[config.mk]
export PLATFORM = asap7
export DESIGN_NAME = corr_max_receiver
export DESIGN_NICKNAME = d
export VERILOG_FILES = /design/src/rtl/corr_max_receiver_pkg.sv /design/src/rtl/corr_train_checker.sv /design/src/rtl/corr_max_receiver.sv
export SDC_FILE = /design/constraint.sdc
export NUM_CORES = 1
export LEC_CHECK = 0
export ABC_CLOCK_PERIOD_IN_PS = 230
export BUFFER_PORTS_ARGS = -buffer_cell BUFx2_ASAP7_75t_R
export CORE_MARGIN = 2
export CORE_UTILIZATION = 24
export CORNER = BC
export CTS_BUF_LIST = BUFx4_ASAP7_75t_R
export DETAILED_ROUTE_END_ITERATION = 10
export GPL_TIMING_DRIVEN = 0
export PLACE_DENSITY = 0.42
export SLEW_MARGIN = 40
export SYNTH_ARGS = -nofsm -noshare
export SYNTH_HDL_FRONTEND = slang
export SYNTH_SLANG_ARGS = --single-unit
[constraint.sdc]
# times in ps, capacitances in fF
create_clock -name clk_i -period 230 [get_ports clk_i]
set_input_delay 11.5 -clock clk_i [delete_from_list [all_inputs] [get_ports clk_i]]
set_output_delay 11.5 -clock clk_i [all_outputs]
set_load 10 [all_outputs]
[src/rtl/corr_max_receiver_pkg.sv]
// Shared definitions for the correlator compare-tree output link receiver.
// Holds the lock FSM encoding and the training word defaults shared with the compare tree.
package corr_max_receiver_pkg;

  localparam int unsigned NumBitsDef     = 12;
  localparam int unsigned NumCorrBitsDef = 4;
  localparam int unsigned PatternW       = 18;

  // Field split: max = [NUM_BITS-1:0], index = [NUM_BITS +: NUM_CORR_BITS].
  localparam logic [PatternW-1:0] TrainingPatternDef = 18'h2B7ED;

  typedef enum logic [1:0] {
    StUnlocked,
    StSearch,
    StTrainOk,
    StRun
  } rx_state_e;

endpackage

[src/rtl/corr_train_checker.sv]
// Training-pattern lock tracker: delays train by the tree latency, counts consecutive
// matching words, keeps a saturating mismatch count and runs the lock FSM.
module corr_train_checker
  import corr_max_receiver_pkg::*;
#(
  parameter int unsigned          NUM_BITS         = NumBitsDef,
  parameter int unsigned          NUM_CORR_BITS    = NumCorrBitsDef,
  parameter logic [PatternW-1:0]  TRAINING_PATTERN = TrainingPatternDef,
  parameter int unsigned          TRAIN_LATENCY    = 3,
  parameter int unsigned          LOCK_COUNT       = 16,
  parameter int unsigned          ERR_BITS         = 16
) (
  input  logic                     clk_i,
  input  logic                     rst_n_i,
  input  logic [NUM_BITS-1:0]      max_i,
  input  logic [NUM_CORR_BITS-1:0] idx_i,
  input  logic                     train_i,
  input  logic                     err_clr_i,
  output rx_state_e                state_o,
  output logic                     trn_d_o,
  output logic [ERR_BITS-1:0]      err_cnt_o
);

  localparam int unsigned CntW = $clog2(LOCK_COUNT + 1);
  localparam logic [NUM_BITS-1:0]      PatMax = TRAINING_PATTERN[NUM_BITS-1:0];
  localparam logic [NUM_CORR_BITS-1:0] PatIdx = TRAINING_PATTERN[NUM_BITS +: NUM_CORR_BITS];

  // TRAIN_LATENCY must be at least 2 for this shift register form.
  logic [TRAIN_LATENCY-1:0] trn_sr_q;
  rx_state_e                state_q, state_d;
  logic [CntW-1:0]          cnt_q, cnt_d;
  logic [ERR_BITS-1:0]      err_q, err_d;
  logic                     trn_d, match, err_inc;

  assign trn_d = trn_sr_q[TRAIN_LATENCY-1];
  assign match = (max_i == PatMax) && (idx_i == PatIdx);

  always_ff @(posedge clk_i or negedge rst_n_i) begin
    if (!rst_n_i) begin
      trn_sr_q <= '0;
      state_q  <= StUnlocked;
      cnt_q    <= '0;
      err_q    <= '0;
    end else begin
      trn_sr_q <= {trn_sr_q[TRAIN_LATENCY-2:0], train_i};
      state_q  <= state_d;
      cnt_q    <= cnt_d;
      err_q    <= err_d;
    end
  end

  always_comb begin
    state_d = state_q;
    cnt_d   = cnt_q;
    err_inc = 1'b0;
    case (state_q)
      StUnlocked: begin
        if (trn_d) begin
          state_d = StSearch;
          cnt_d   = '0;
        end
      end
      StSearch: begin
        if (!trn_d) begin
          state_d = StUnlocked;
        end else if (match) begin
          cnt_d = cnt_q + CntW'(1);
          if (cnt_q == CntW'(LOCK_COUNT - 1)) state_d = StTrainOk;
        end else begin
          cnt_d   = '0;
          err_inc = 1'b1;
        end
      end
      // Once train has dropped the link carries live data, so it is no longer checked.
      StTrainOk: begin
        if (!trn_d) begin
          state_d = StRun;
        end else if (!match) begin
          state_d = StSearch;
          cnt_d   = '0;
          err_inc = 1'b1;
        end
      end
      StRun: begin
        if (trn_d) begin
          state_d = StSearch;
          cnt_d   = '0;
        end
      end
      default: state_d = StUnlocked;
    endcase
  end

  always_comb begin
    err_d = err_q;
    if (err_clr_i) begin
      err_d = '0;
    end else if (err_inc && (err_q != '1)) begin
      err_d = err_q + ERR_BITS'(1);
    end
  end

  assign state_o   = state_q;
  assign trn_d_o   = trn_d;
  assign err_cnt_o = err_q;

endmodule

[src/rtl/corr_max_receiver.sv]
// Receiving end of the correlator compare-tree link: registers the {max, index} word,
// tracks training lock and, in run mode, issues holdoff-limited threshold triggers.
module corr_max_receiver
  import corr_max_receiver_pkg::*;
#(
  parameter int unsigned          NUM_BITS         = NumBitsDef,
  parameter int unsigned          NUM_CORR_BITS    = NumCorrBitsDef,
  parameter logic [PatternW-1:0]  TRAINING_PATTERN = TrainingPatternDef,
  parameter int unsigned          TRAIN_LATENCY    = 3,
  parameter int unsigned          LOCK_COUNT       = 16,
  parameter int unsigned          HOLDOFF          = 8,
  parameter int unsigned          ERR_BITS         = 16
) (
  input  logic                     clk_i,
  input  logic                     rst_n_i,
  input  logic [NUM_BITS-1:0]      max_i,
  input  logic [NUM_CORR_BITS-1:0] maxcorr_i,
  input  logic                     train_i,
  input  logic [NUM_BITS-1:0]      threshold_i,
  input  logic                     err_clr_i,
  output logic                     locked_o,
  output logic                     run_o,
  output logic                     trig_o,
  output logic [NUM_BITS-1:0]      trig_max_o,
  output logic [NUM_CORR_BITS-1:0] trig_idx_o,
  output logic [ERR_BITS-1:0]      err_cnt_o
);

  localparam int unsigned HoldW = $clog2(HOLDOFF + 1);

  logic [NUM_BITS-1:0]      max_q, trig_max_q;
  logic [NUM_CORR_BITS-1:0] idx_q, trig_idx_q;
  logic [HoldW-1:0]         hold_q, hold_d;
  logic                     trig_q, fire, trn_d;
  rx_state_e                state;

  corr_train_checker #(
    .NUM_BITS         (NUM_BITS),
    .NUM_CORR_BITS    (NUM_CORR_BITS),
    .TRAINING_PATTERN (TRAINING_PATTERN),
    .TRAIN_LATENCY    (TRAIN_LATENCY),
    .LOCK_COUNT       (LOCK_COUNT),
    .ERR_BITS         (ERR_BITS)
  ) u_train_checker (
    .clk_i     (clk_i),
    .rst_n_i   (rst_n_i),
    .max_i     (max_q),
    .idx_i     (idx_q),
    .train_i   (train_i),
    .err_clr_i (err_clr_i),
    .state_o   (state),
    .trn_d_o   (trn_d),
    .err_cnt_o (err_cnt_o)
  );

  // A retrain request arriving in RUN takes priority over a trigger in the same cycle.
  assign fire = (state == StRun) && !trn_d && (hold_q == '0) && (max_q >= threshold_i);

  always_comb begin
    hold_d = hold_q;
    if (state != StRun) begin
      hold_d = '0;
    end else if (fire) begin
      hold_d = HoldW'(HOLDOFF);
    end else if (hold_q != '0) begin
      hold_d = hold_q - HoldW'(1);
    end
  end

  always_ff @(posedge clk_i or negedge rst_n_i) begin
    if (!rst_n_i) begin
      max_q      <= '0;
      idx_q      <= '0;
      hold_q     <= '0;
      trig_q     <= 1'b0;
      trig_max_q <= '0;
      trig_idx_q <= '0;
    end else begin
      max_q  <= max_i;
      idx_q  <= maxcorr_i;
      hold_q <= hold_d;
      trig_q <= fire;
      if (fire) begin
        trig_max_q <= max_q;
        trig_idx_q <= idx_q;
      end
    end
  end

  assign locked_o   = (state == StTrainOk) || (state == StRun);
  assign run_o      = (state == StRun);
  assign trig_o     = trig_q;
  assign trig_max_o = trig_max_q;
  assign trig_idx_o = trig_idx_q;

endmodule

After elaboration in Yosys (flattened, before gate mapping)
Cells that the tools add are included.
- $add $sub $neg: 3
- multiply operators: 0
- divide/modulo/power cells: 0
- order comparisons: 1
- equal/unequal tests: 15
- shift-type cells: 0
- mux-type cells: 21
- bitwise logic cells: 0
- reduce and logical (&&, ||, !) cells: 16
- operators by type and width (operator ; count):
    16-bit two-way mux ; 2
    5-bit two-way mux ; 5
    16-bit by 1-bit adder with 16-bit output (second input constant) ; 1
    16-bit inequality test (second input constant) ; 1
    5-bit case mux with 3 select lines ; 1
    12-bit by 11-bit equality test with 1-bit output (second input constant) ; 1
    12-bit greater-or-equal comparator ; 1
    2-bit two-way mux ; 6
    4-bit two-way mux ; 3
    3-bit inequality test (second input constant) ; 3
    4-bit AND reduction ; 2
    2-bit by 1-bit inequality test with 1-bit output (second input constant) ; 3
    2-bit case mux with 3 select lines ; 1
    5-bit by 1-bit adder with 5-bit output (second input constant) ; 1
    5-bit by 4-bit equality test with 1-bit output (second input constant) ; 1
    1-bit logical AND ; 5
    2-bit equality test (second input constant) ; 2
    4-bit equality test (second input constant) ; 1
    4-bit logical NOT ; 1
    2-bit inequality test (second input constant) ; 2
    4-bit nonzero test ; 1
    2-bit OR reduction ; 2
    4-bit by 1-bit subtractor with 4-bit output (second input constant) ; 1
    1-bit two-way mux ; 3
    other kinds (6) ; 6
- flip-flop bits (word level): 63
- latch bits: 0
- RAM bits: 0
- memory bits (read-only): 0
- bits of input ports: 32
- logic and storage cells: 66
- memories: 0

Depth between registers and ports, before layout
Gate-level depths: netlist of the first run.
- word-level depth: 8
- gate-level depth with buffers: 8
- depth with buffers taken out: 6

Cells and area by module
From an unflattened synthesis of the first run, not the netlist that was laid out.
- cell total of the unflattened synthesis: 334
- area, all modules: 48.989 µm²
- modules (own cells, without submodules) (module ; times used ; cells an instance ; area an instance (µm²) ; sequential area each (µm²)):
    corr_max_receiver ; 1 ; 165 ; 25.719 ; 14.026
    corr_train_checker ; 1 ; 169 ; 23.270 ; 9.856

Worst setup path after synthesis of the first run
No wires, ideal clock.
- path kind: register to register
- from: register u_train_checker.state_q[1] (netlist: u_train_checker.state_o[1])
- to: register trig_max_q[11] (netlist: trig_max_o[11])
- library setup time: 15.2 ps
- arrival: 246.3 ps
- slack: -31.5 ps
- cell stages (with the launch flop): 9
- path buffers: 2
- period minus slack after synthesis: 261.5 ps
- path through: DFFASRHQNx1 NOR2x1 NAND3x1 AO211x2 OA211x2 BUFx2 INVx2 BUFx3 AOI21x1
- longest elaborated chain between the ends: 4
- ends and longest elaborated chain (item ; RTL line ; text):
    start: declaration ; corr_train_checker.sv:30 ; rx_state_e state_q, state_d;
    start signal: assignment ; corr_train_checker.sv:41 ; state_q <= StUnlocked;
    start signal: assignment ; corr_train_checker.sv:46 ; state_q <= state_d;
    2-bit equality test ; -- ;
    via run_o ; corr_max_receiver.sv:22 ; output logic run_o,
    1-bit logical AND (3 in a row) ; corr_max_receiver.sv:57 ; assign fire = (state == StRun) && !trn_d && (hold_q == '0) && (max_q >= threshold_i);
    via fire ; corr_max_receiver.sv:34 ; logic trig_q, fire, trn_d;
    end signal: assignment ; corr_max_receiver.sv:84 ; trig_max_q <= max_q;
    end: declaration ; corr_max_receiver.sv:31 ; logic [NUM_BITS-1:0] max_q, trig_max_q;
The timed path passes the listed nets, and every way through them passes these cells.
A chain may end at the register's enable or synchronous reset.

Worst setup path after layout of the first run
- from: register u_train_checker.err_q[2] (netlist: u_train_checker.err_cnt_o[2])
- to: register u_train_checker.err_q[8] (netlist: u_train_checker.err_cnt_o[8])
- longest elaborated chain between the ends: 3
- elaborated cells on any way between the ends: 6
- ends and longest elaborated chain (item ; RTL line ; text):
    start: declaration ; corr_train_checker.sv:32 ; logic [ERR_BITS-1:0] err_q, err_d;
    start signal: assignment ; corr_train_checker.sv:48 ; err_q <= err_d;
    16-bit by 1-bit adder with 16-bit output or 16-bit inequality test (tied branches) ; corr_train_checker.sv:99, corr_train_checker.sv:98 ;
    16-bit two-way mux or 1-bit logical AND (tied branches) ; corr_train_checker.sv:98 ; end else if (err_inc && (err_q != '1)) begin
    16-bit two-way mux or 2-bit nonzero test (tied branches) ; -- ;
Parallel ways exist; a longest one is shown, timed or not. The select of a mux whose other input is x is not followed.

==> results of run 1 <==
==> flip-flops by register name, summed over array words and instances (netlist names) <==
name / cells
trig_o: 1
u_train_checker.cnt_q: 5
u_train_checker.err_cnt_o: 16
idx_q: 4
trig_max_o: 12
trig_idx_o: 4
u_train_checker.trn_sr_q: 3
max_q: 12
u_train_checker.state_o: 2
hold_q: 4
==> synthesized netlist by cell type, drive strengths merged <==
| library cell | count | area [um2] |
|---|---|---|
| XOR2 | 1 | 0.160 |
| OA22 | 3 | 0.437 |
| TIEHI | 1 | 0.0437 |
| NAND3 | 1 | 0.160 |
| AO32 | 1 | 0.117 |
| OR2 | 6 | 0.525 |
| AO211 | 2 | 0.467 |
| AND2 | 26 | 2.27 |
| NOR3 | 6 | 0.962 |
| OR4 | 11 | 1.15 |
| BUF | 8 | 0.744 |
| AOI22 | 1 | 0.146 |
| INV | 46 | 2.03 |
| DFFASRHQN | 63 | 23.9 |
| OA211 | 6 | 0.700 |
| OAI21 | 3 | 0.350 |
| AOI21 | 19 | 2.22 |
| NOR2 | 10 | 0.875 |
| OR5 | 3 | 0.350 |
| AND4 | 3 | 0.321 |
| MAJ | 2 | 0.262 |
| AND5 | 1 | 0.117 |
| OA21 | 10 | 1.02 |
| AO21 | 9 | 0.787 |
| OA31 | 1 | 0.219 |
| AND3 | 12 | 1.05 |
| OR3 | 7 | 0.714 |
| OAI22 | 1 | 0.146 |
| XNOR2 | 12 | 1.92 |
| NAND2 | 7 | 0.671 |
==> where the power goes <==
group / total, mW / internal (mW) / switching [mW]
clock: 0.265 / 0.112 / 0.153
sequential: 0.303 / 0.295 / 0.00852
combinational: 0.113 / 0.0574 / 0.0559
==> layer usage <==
layer	share of wire [%]	routed length, um	track usage, %	vias to the layer above
M7	0	0	0	-
M6	0	0	0	0
M5	3.7	41	1.28	0
M4	8.0	87	2.38	37
M3	46	503	8.19	132
M2	42	461	9.67	1882
M1	-	-	-	1340
==> through the flow <==
stage | TNS (ps) | setup slack [ps]
2_1_floorplan | -76.8 | -12.6
3_3_place_gp | -401 | -25.2
3_5_place_dp | -403 | -25.3
4_1_cts | -171 | -13.8
5_1_grt | -279 | -19.9
6_report | -143 | -13.3
==> area by class of cell <==
| class | instances | area, um2 | area share [%] |
|---|---|---|---|
| tap | 100 | 2.92 | 4.47 |
| sequential | 63 | 23.9 | 36.6 |
| timing repair buffer | 163 | 12.5 | 19.1 |
| clock inverter | 5 | 0.321 | 0.491 |
| inverter | 46 | 2.06 | 3.15 |
| tie | 63 | 2.76 | 4.22 |
| clock buffer | 10 | 1.02 | 1.56 |
| multi-input combinational | 164 | 19.1 | 29.2 |
| buffer | 7 | 0.802 | 1.23 |
==> cell families after synthesis <==
family / after synthesis / synth area share, %
other: 1 / 0.0976
AOI/OAI and AO/OA: 56 / 14.7
and+or+nand+nor: 93 / 20.5
adders and majority gates: 2 / 0.586
DFF: 63 / 53.3
buffers and inverters: 54 / 6.18
xor gates and xnor gates: 13 / 4.65
==> final timing paths <==
| path | from | end | slack (ps) | cells past startpoint |
|---|---|---|---|---|
| min in group clk_i | max_i[0] | max_q[0] | 9 | 5 |
| worst min-delay path | rst_n_i | idx_q[0] | 5 | 3 |
| worst max register to register | u_train_checker.err_cnt_o[2] | u_train_checker.err_cnt_o[8] | -13 | 7 |
| worst min register to register | u_train_checker.trn_sr_q[1] | u_train_checker.trn_sr_q[2] | 32 | 1 |
| max in group asynchronous | rst_n_i | u_train_checker.err_cnt_o[4] | 180 | 3 |
| worst max-delay path | u_train_checker.err_cnt_o[2] | u_train_checker.err_cnt_o[8] | -13 | 7 |
==> worst min-delay path, cell delays in order <==
cell,delay [ps]
BUFx2_ASAP7_75t_R,10
BUFx2_ASAP7_75t_R,11
BUFx3_ASAP7_75t_R,46
==> repair_timing <==
item / CTS / global route
pin swaps: 9 / 7
setup endpoints to repair: 29 / 29
cloned: 2 / 0
hold buffers: 72 / 1
setup buffers: 13 / 10
endpoints found under the hold margin: 78 / 1
gates resized for setup: 16 / 2
==> results.txt, run 1 <==
- Result of the run: finished with violations
- The checks that failed: negative setup slack.
- VDD sags by at most ~0.0022 V.
- Cell at the root of the clock tree: BUFx4_ASAP7_75t_R
- The number of global-route vias before repair was 3319.
- Number of remaining DRC errors: 0
- Final hold violations: 0
- Grouping stages by cell kind, the critical path spends the most delay in simple AND/OR/NAND/NOR gates.
- Routed via count: 3391
* Effective utilization at floorplan: 24.4%
- At the worst endpoint, the arrival time is about 290 ps.
- At the end of the flow, the number of nets in the layout was around 550.
- After detailed routing, the average wire length per cell comes to roughly 1.8 um.
- Setup repair after global routing could not meet its margin everywhere.
- Wire length reported by the detailed router: between 1000 and 1500 um
- # IOs: between 60 and 70
- Relative to the synthesized area, the layout overhead comes to 45.6%.
* Last weighted congestion value of the routability-driven placer: 0.530
- Final worst path period share: 106%
* Clock Sink Count: 63
- Maximum frequency from static timing analysis: around 4.1 GHz
- CP required: around 270 ps
* Die area: between 300 and 400 um2
* Detailed placer's ending HPWL: about 760 um
- Of the synthesized area, sequential elements account for 53.3%.
- CTS tree: built
* Slowest cell on the critical path: DFFASRHQNx1_ASAP7_75t_R
* Number of fillers in the final layout: 932
* Clock Skews: approximately 3.5 ps
- Reg clk slew, reported paths: 16 ps
- Rows: 50
- Vias per std cell: about 5.5
* Worst path max stage delay: between 40 and 50 ps
* Share of layout cells above drive strength 1: between 50 and 60%
- Synthesis produced between 200 and 300 cells.
- Number of synthesized register bits: 63
- In this run the power density over the cells is 10400 nW/um2.
- No sink is reached through more buffers than the 2 on the longest clock path.
- The first routing iteration left 122 violations.
* Most frequent cells in the layout: BUFx2_ASAP7_75t_R, DFFASRHQNx1_ASAP7_75t_R, TIEHIx1_ASAP7_75t_R
- Hold_ws: between 4 and 5 ps
- Measured along the y axis, the die boundary spans 17.7 um.
* Instance area at placement: between 50 and 60 um2
* Overall power consumption: between 0.6 and 0.7 mW
- Buffers placed on the I/O ports in this run total 65.
- Antenna diode count: 0
- Entering global routing, the biggest net connects 64 pins.
- The library cell used most frequently in the layout, excluding fill and tap cells, is BUFx2_ASAP7_75t_R.
- The total area inside the core boundary comes to between 150 and 200 um2.
- Number of max-cap violations: 0
* Buffers & Inverters on Critical Path: 1
- Once routing completed, OpenROAD measured the worst setup slack at -13.3 ps.
- Post-layout instance count excluding filler cells: about 620
- Number of warnings issued by yosys: 1
- Horizontal die dimension: 17.7 um
- Worst min-delay path category: input pin to async pin
- The count of final max-slew check failures came to 0.
* Inst Count DP: roughly 510
- After routing the design area is about 65 um2.
- The clock reaches the later pin of the worst-skew pair after between 40 and 50 ps.
- CP Class: flip-flop to flip-flop
- Critical path endpoint category: flip-flop
* Critical path startpoint category: flip-flop
- The synthesized netlist contains 38 unique library cells.
- Number of nets still failing antenna checks after routing: 0
* Post-synthesis cell area: approximately 45 um2
- The worst pin sits at a relative slew slack of approximately 47%.
* All-Layer GR Usage: between 4 and 5%
- Number of optimization iterations in the first detailed-route pass: 3
- Maximum fanout along the worst path: 7
- The first global-routing pass estimated approximately 1700 um of wire.
- After global routing the overflow that remains totals 0.
* Leak: 36.0 nW
- Transition at the pin with the smallest max-transition slack: roughly 170 ps
- The H-tree was split into 3 levels.
- By instance count, the cell type seen most on the critical path is OR4x2_ASAP7_75t_R.
* Endpoints failing setup: 17
- Buffers inserted during clock tree synthesis total 9.
- Once layout is complete, the utilization of the core stands at about 36%.
- After layout, the minimum clock period comes to between 200 and 250 ps.
- In this run the mean area of a mapped cell was between 0.15 and 0.2 um2.
* List of cells traversed by the critical path: OR5x1 -> OR4x2 -> OR4x2 -> NAND2x2 -> BUFx6f -> OAI21x1 -> OA211x2
Power figures use the tool's default switching activity.
==> run 2: changes to the inputs <==
--- a/config.mk
+++ b/config.mk
@@ -14,6 +14,7 @@
 export DETAILED_ROUTE_END_ITERATION = 10
 export GPL_TIMING_DRIVEN = 0
 export PLACE_DENSITY = 0.42
+export SETUP_SLACK_MARGIN = 40.0
 export SLEW_MARGIN = 40
 export SYNTH_ARGS = -nofsm -noshare
 export SYNTH_HDL_FRONTEND = slang
==> results.txt, run 2 (synthesis results as in run 1) <==
- Final design area excluding fillers: 68.9 um2 (+5.5%)
- The worst max-slew margin expressed relative to the limit came to 86.6% (+40 points).
- Area of combinational cells with multiple inputs: 19.5 um2 (+2.5%)
- Number of optimization iterations in the first detailed-route pass: 2 (-1)
- The vias after detailed routing was 3487 (+2.8%).
- Leak: 41.5 nW (+15%)
- The y dimension of the die is 17.7 um (unchanged).
- The starting density of the core came to 24.4% (unchanged).
- The top achievable clock speed was 4.25 GHz (+3.5%).
* Rows: 50 (unchanged)
- The fraction of layout cells with a size suffix above 1 is 53.8% (+2.9 points).
- The run finished, with violations left.
- The critical path arrival is 268 ps (-19 ps).
- Endpoints failing setup: 11 (-6)
- Via count of the first global-routing pass: 3358 (+1.2%)
* Last weighted congestion value of the routability-driven placer: 0.525 (-0.89%)
- The total wirelength of the detailed-routed design is 1120 um (+2.7%).
* Number of max-cap violations: 0 (unchanged)
- Power density over cell area: 10100 nW/um2 (-3.6%)
- The biggest fanout along the worst timing path came to 7 (unchanged).
- The total negative slack came to -33.3 ps (+110 ps).
* Number of nets in the finished design: 568 (+3.5%)
- The largest net degree at the start of global routing was 64 (unchanged).
- The pin slew with the least headroom to its limit is 43.0 ps (-126 ps).
- Instance area at placement: 56.8 um2 (+2.1%)
- The worst-case vdd ir drop was 0.00216 V (-0.48%).
* CP Class: flip-flop to flip-flop
* Violations in the final reports: negative setup slack
* Most common library cell in the layout ignoring fill and taps: BUFx2_ASAP7_75t_R
- Maximum number of buffers from clock root to sink: 2 (unchanged)
* Min setup slack post-route: -5.12 ps (+8.19 ps)
- The area growth from synthesis to layout is 53.7%.
- The count of final max-slew check failures is 0 (unchanged).
- The total power is 0.693 mW (+1.7%).
- The CTS H-tree depth was 3 (unchanged).
- The worst-skew pair later-pin latency came to 47 ps (about the same).
- The HPWL reported at the end of detailed placement was 776 um (+1.6%).
- All-Layer GR Usage: 4.56% (+0.17 points)
- Overflow left after global routing: 0 (unchanged)
- Clock Sink Count: 63 (unchanged)
- CTS placed an instance of BUFx4_ASAP7_75t_R at the clock tree root.
- The final routed DRC violation total was 0 (unchanged).
- Final worst path period share: 102% (-3.6 points)
- Horizontal die dimension: 17.7 um (unchanged)
* # IOs: 67 (unchanged)
- Number of nets still failing antenna checks after routing: 0 (unchanged)
- The number of flip-flops under the largest register name came to 16 (unchanged).
- Critical path endpoint category: flip-flop
- Unrepaired setup endpoints after global routing: true
- FF+latch area: 23.9 um2 (unchanged)
- Vias per std cell: 5.44 (-0.38%)
- The path class of the tightest hold or removal check is input pin to flip-flop.
- The average wire per cell in the routed design was 1.75 um (-0.46%).
- The required time of the worst setup path is 263 ps (-11 ps).
- The worst slack after detailed placement came to -26.9 ps (-1.58 ps).
- Number of fillers in the final layout: 949 (+1.8%)
- Number of CTS-inserted buffers: 9 (unchanged)
* Layout Utilization: 37.5% (+2.0 points)
* Reg clk slew, reported paths: 16 ps (about the same)
- Clock Skews: 3.00 ps (-0.456 ps)
* Most frequent cells in the layout: BUFx2_ASAP7_75t_R, DFFASRHQNx1_ASAP7_75t_R, TIEHIx1_ASAP7_75t_R
* CTS tree: built
* Number of design-rule violations left by the first detailed-router iteration: 30 (-75%)
- The core region area came to 184 um2 (unchanged).
- Final hold violations: 0 (unchanged)
* Global-route wire length before repair: 1760 um (+3.6%)
- Number of buffers inserted by port buffering: 65 (unchanged)
* Critical path startpoint category: flip-flop
- The die area is 312 um2 (unchanged).
* Post-route minimum period: 235 ps (-8.19 ps)
* Antenna diode count: 0 (unchanged)
-- run 2: changes by cell type in the layout (fill, tap and decap cells not counted), sizes merged --
cell and change:
BUF +19, INV +1
-- run 2: stage by stage --
stage / cells / hold slack [ps]
after global placement: 509 / 12.7
final: 641 / 4.67
after detailed placement: 509 / 12.7
after global routing: 641 / 2.59
after floorplan: 344 / -5.40
after CTS: 621 / 1.67
-- run 2: worst paths after layout --
kind | from | to | slack (ps) | depth (start not counted)
min in group asynchronous | rst_n_i | trig_idx_o[0] | 6 | 5
max reg2reg | u_train_checker.err_cnt_o[4] | u_train_checker.err_cnt_o[11] | -5 | 6
min | err_clr_i | u_train_checker.err_cnt_o[1] | 5 | 4
max | u_train_checker.err_cnt_o[4] | u_train_checker.err_cnt_o[11] | -5 | 6
max in group asynchronous | rst_n_i | u_train_checker.err_cnt_o[7] | 176 | 6
min reg2reg | u_train_checker.trn_sr_q[0] | u_train_checker.trn_sr_q[1] | 31 | 1
-- run 2: cell type report --
type | count | area share [%]
Timing Repair Buffer | 181 | 21.9
Sequential cell | 63 | 34.7
Clock inverter | 6 | 0.529
Inverter | 46 | 3.09
Clock buffer | 10 | 1.48
Multi-Input combinational cell | 164 | 28.4
Tap cell | 100 | 4.23
Buffer | 8 | 1.71
Tie cell | 63 | 4.00
-- run 2: worst max-delay path, stage by stage (launching register included) --
cell                     delay, ps
DFFASRHQNx1_ASAP7_75t_R         44
OR5x1_ASAP7_75t_R               42
OR4x2_ASAP7_75t_R               34
OR4x2_ASAP7_75t_R               43
AND3x1_ASAP7_75t_R              22
XNOR2x2_ASAP7_75t_R             22
AND2x2_ASAP7_75t_R              14
-- run 2: what timing repair did --
action,in CTS,in global routing
pin swaps,16,9
setup endpoints to repair,41,41
resized for setup,23,1
gates cloned,3,0
setup buffers,22,15
hold endpoints to repair,72,18
hold buffers,71,3
-- run 2: where the power goes --
group / switching, mW / internal (mW) / total (mW)
Combinational: 0.0574 / 0.0639 / 0.121
Sequential: 0.00852 / 0.294 / 0.303
Clock: 0.157 / 0.112 / 0.269
-- run 2: layer usage --
layer  GRT usage [%]  up-vias  wire, um
M7                 0        -         0
M6                 0        0         0
M5              1.70        0        41
M4              2.19       34        98
M3              8.06      131       486
M2              10.5     1943       497
M1                 -     1379         -
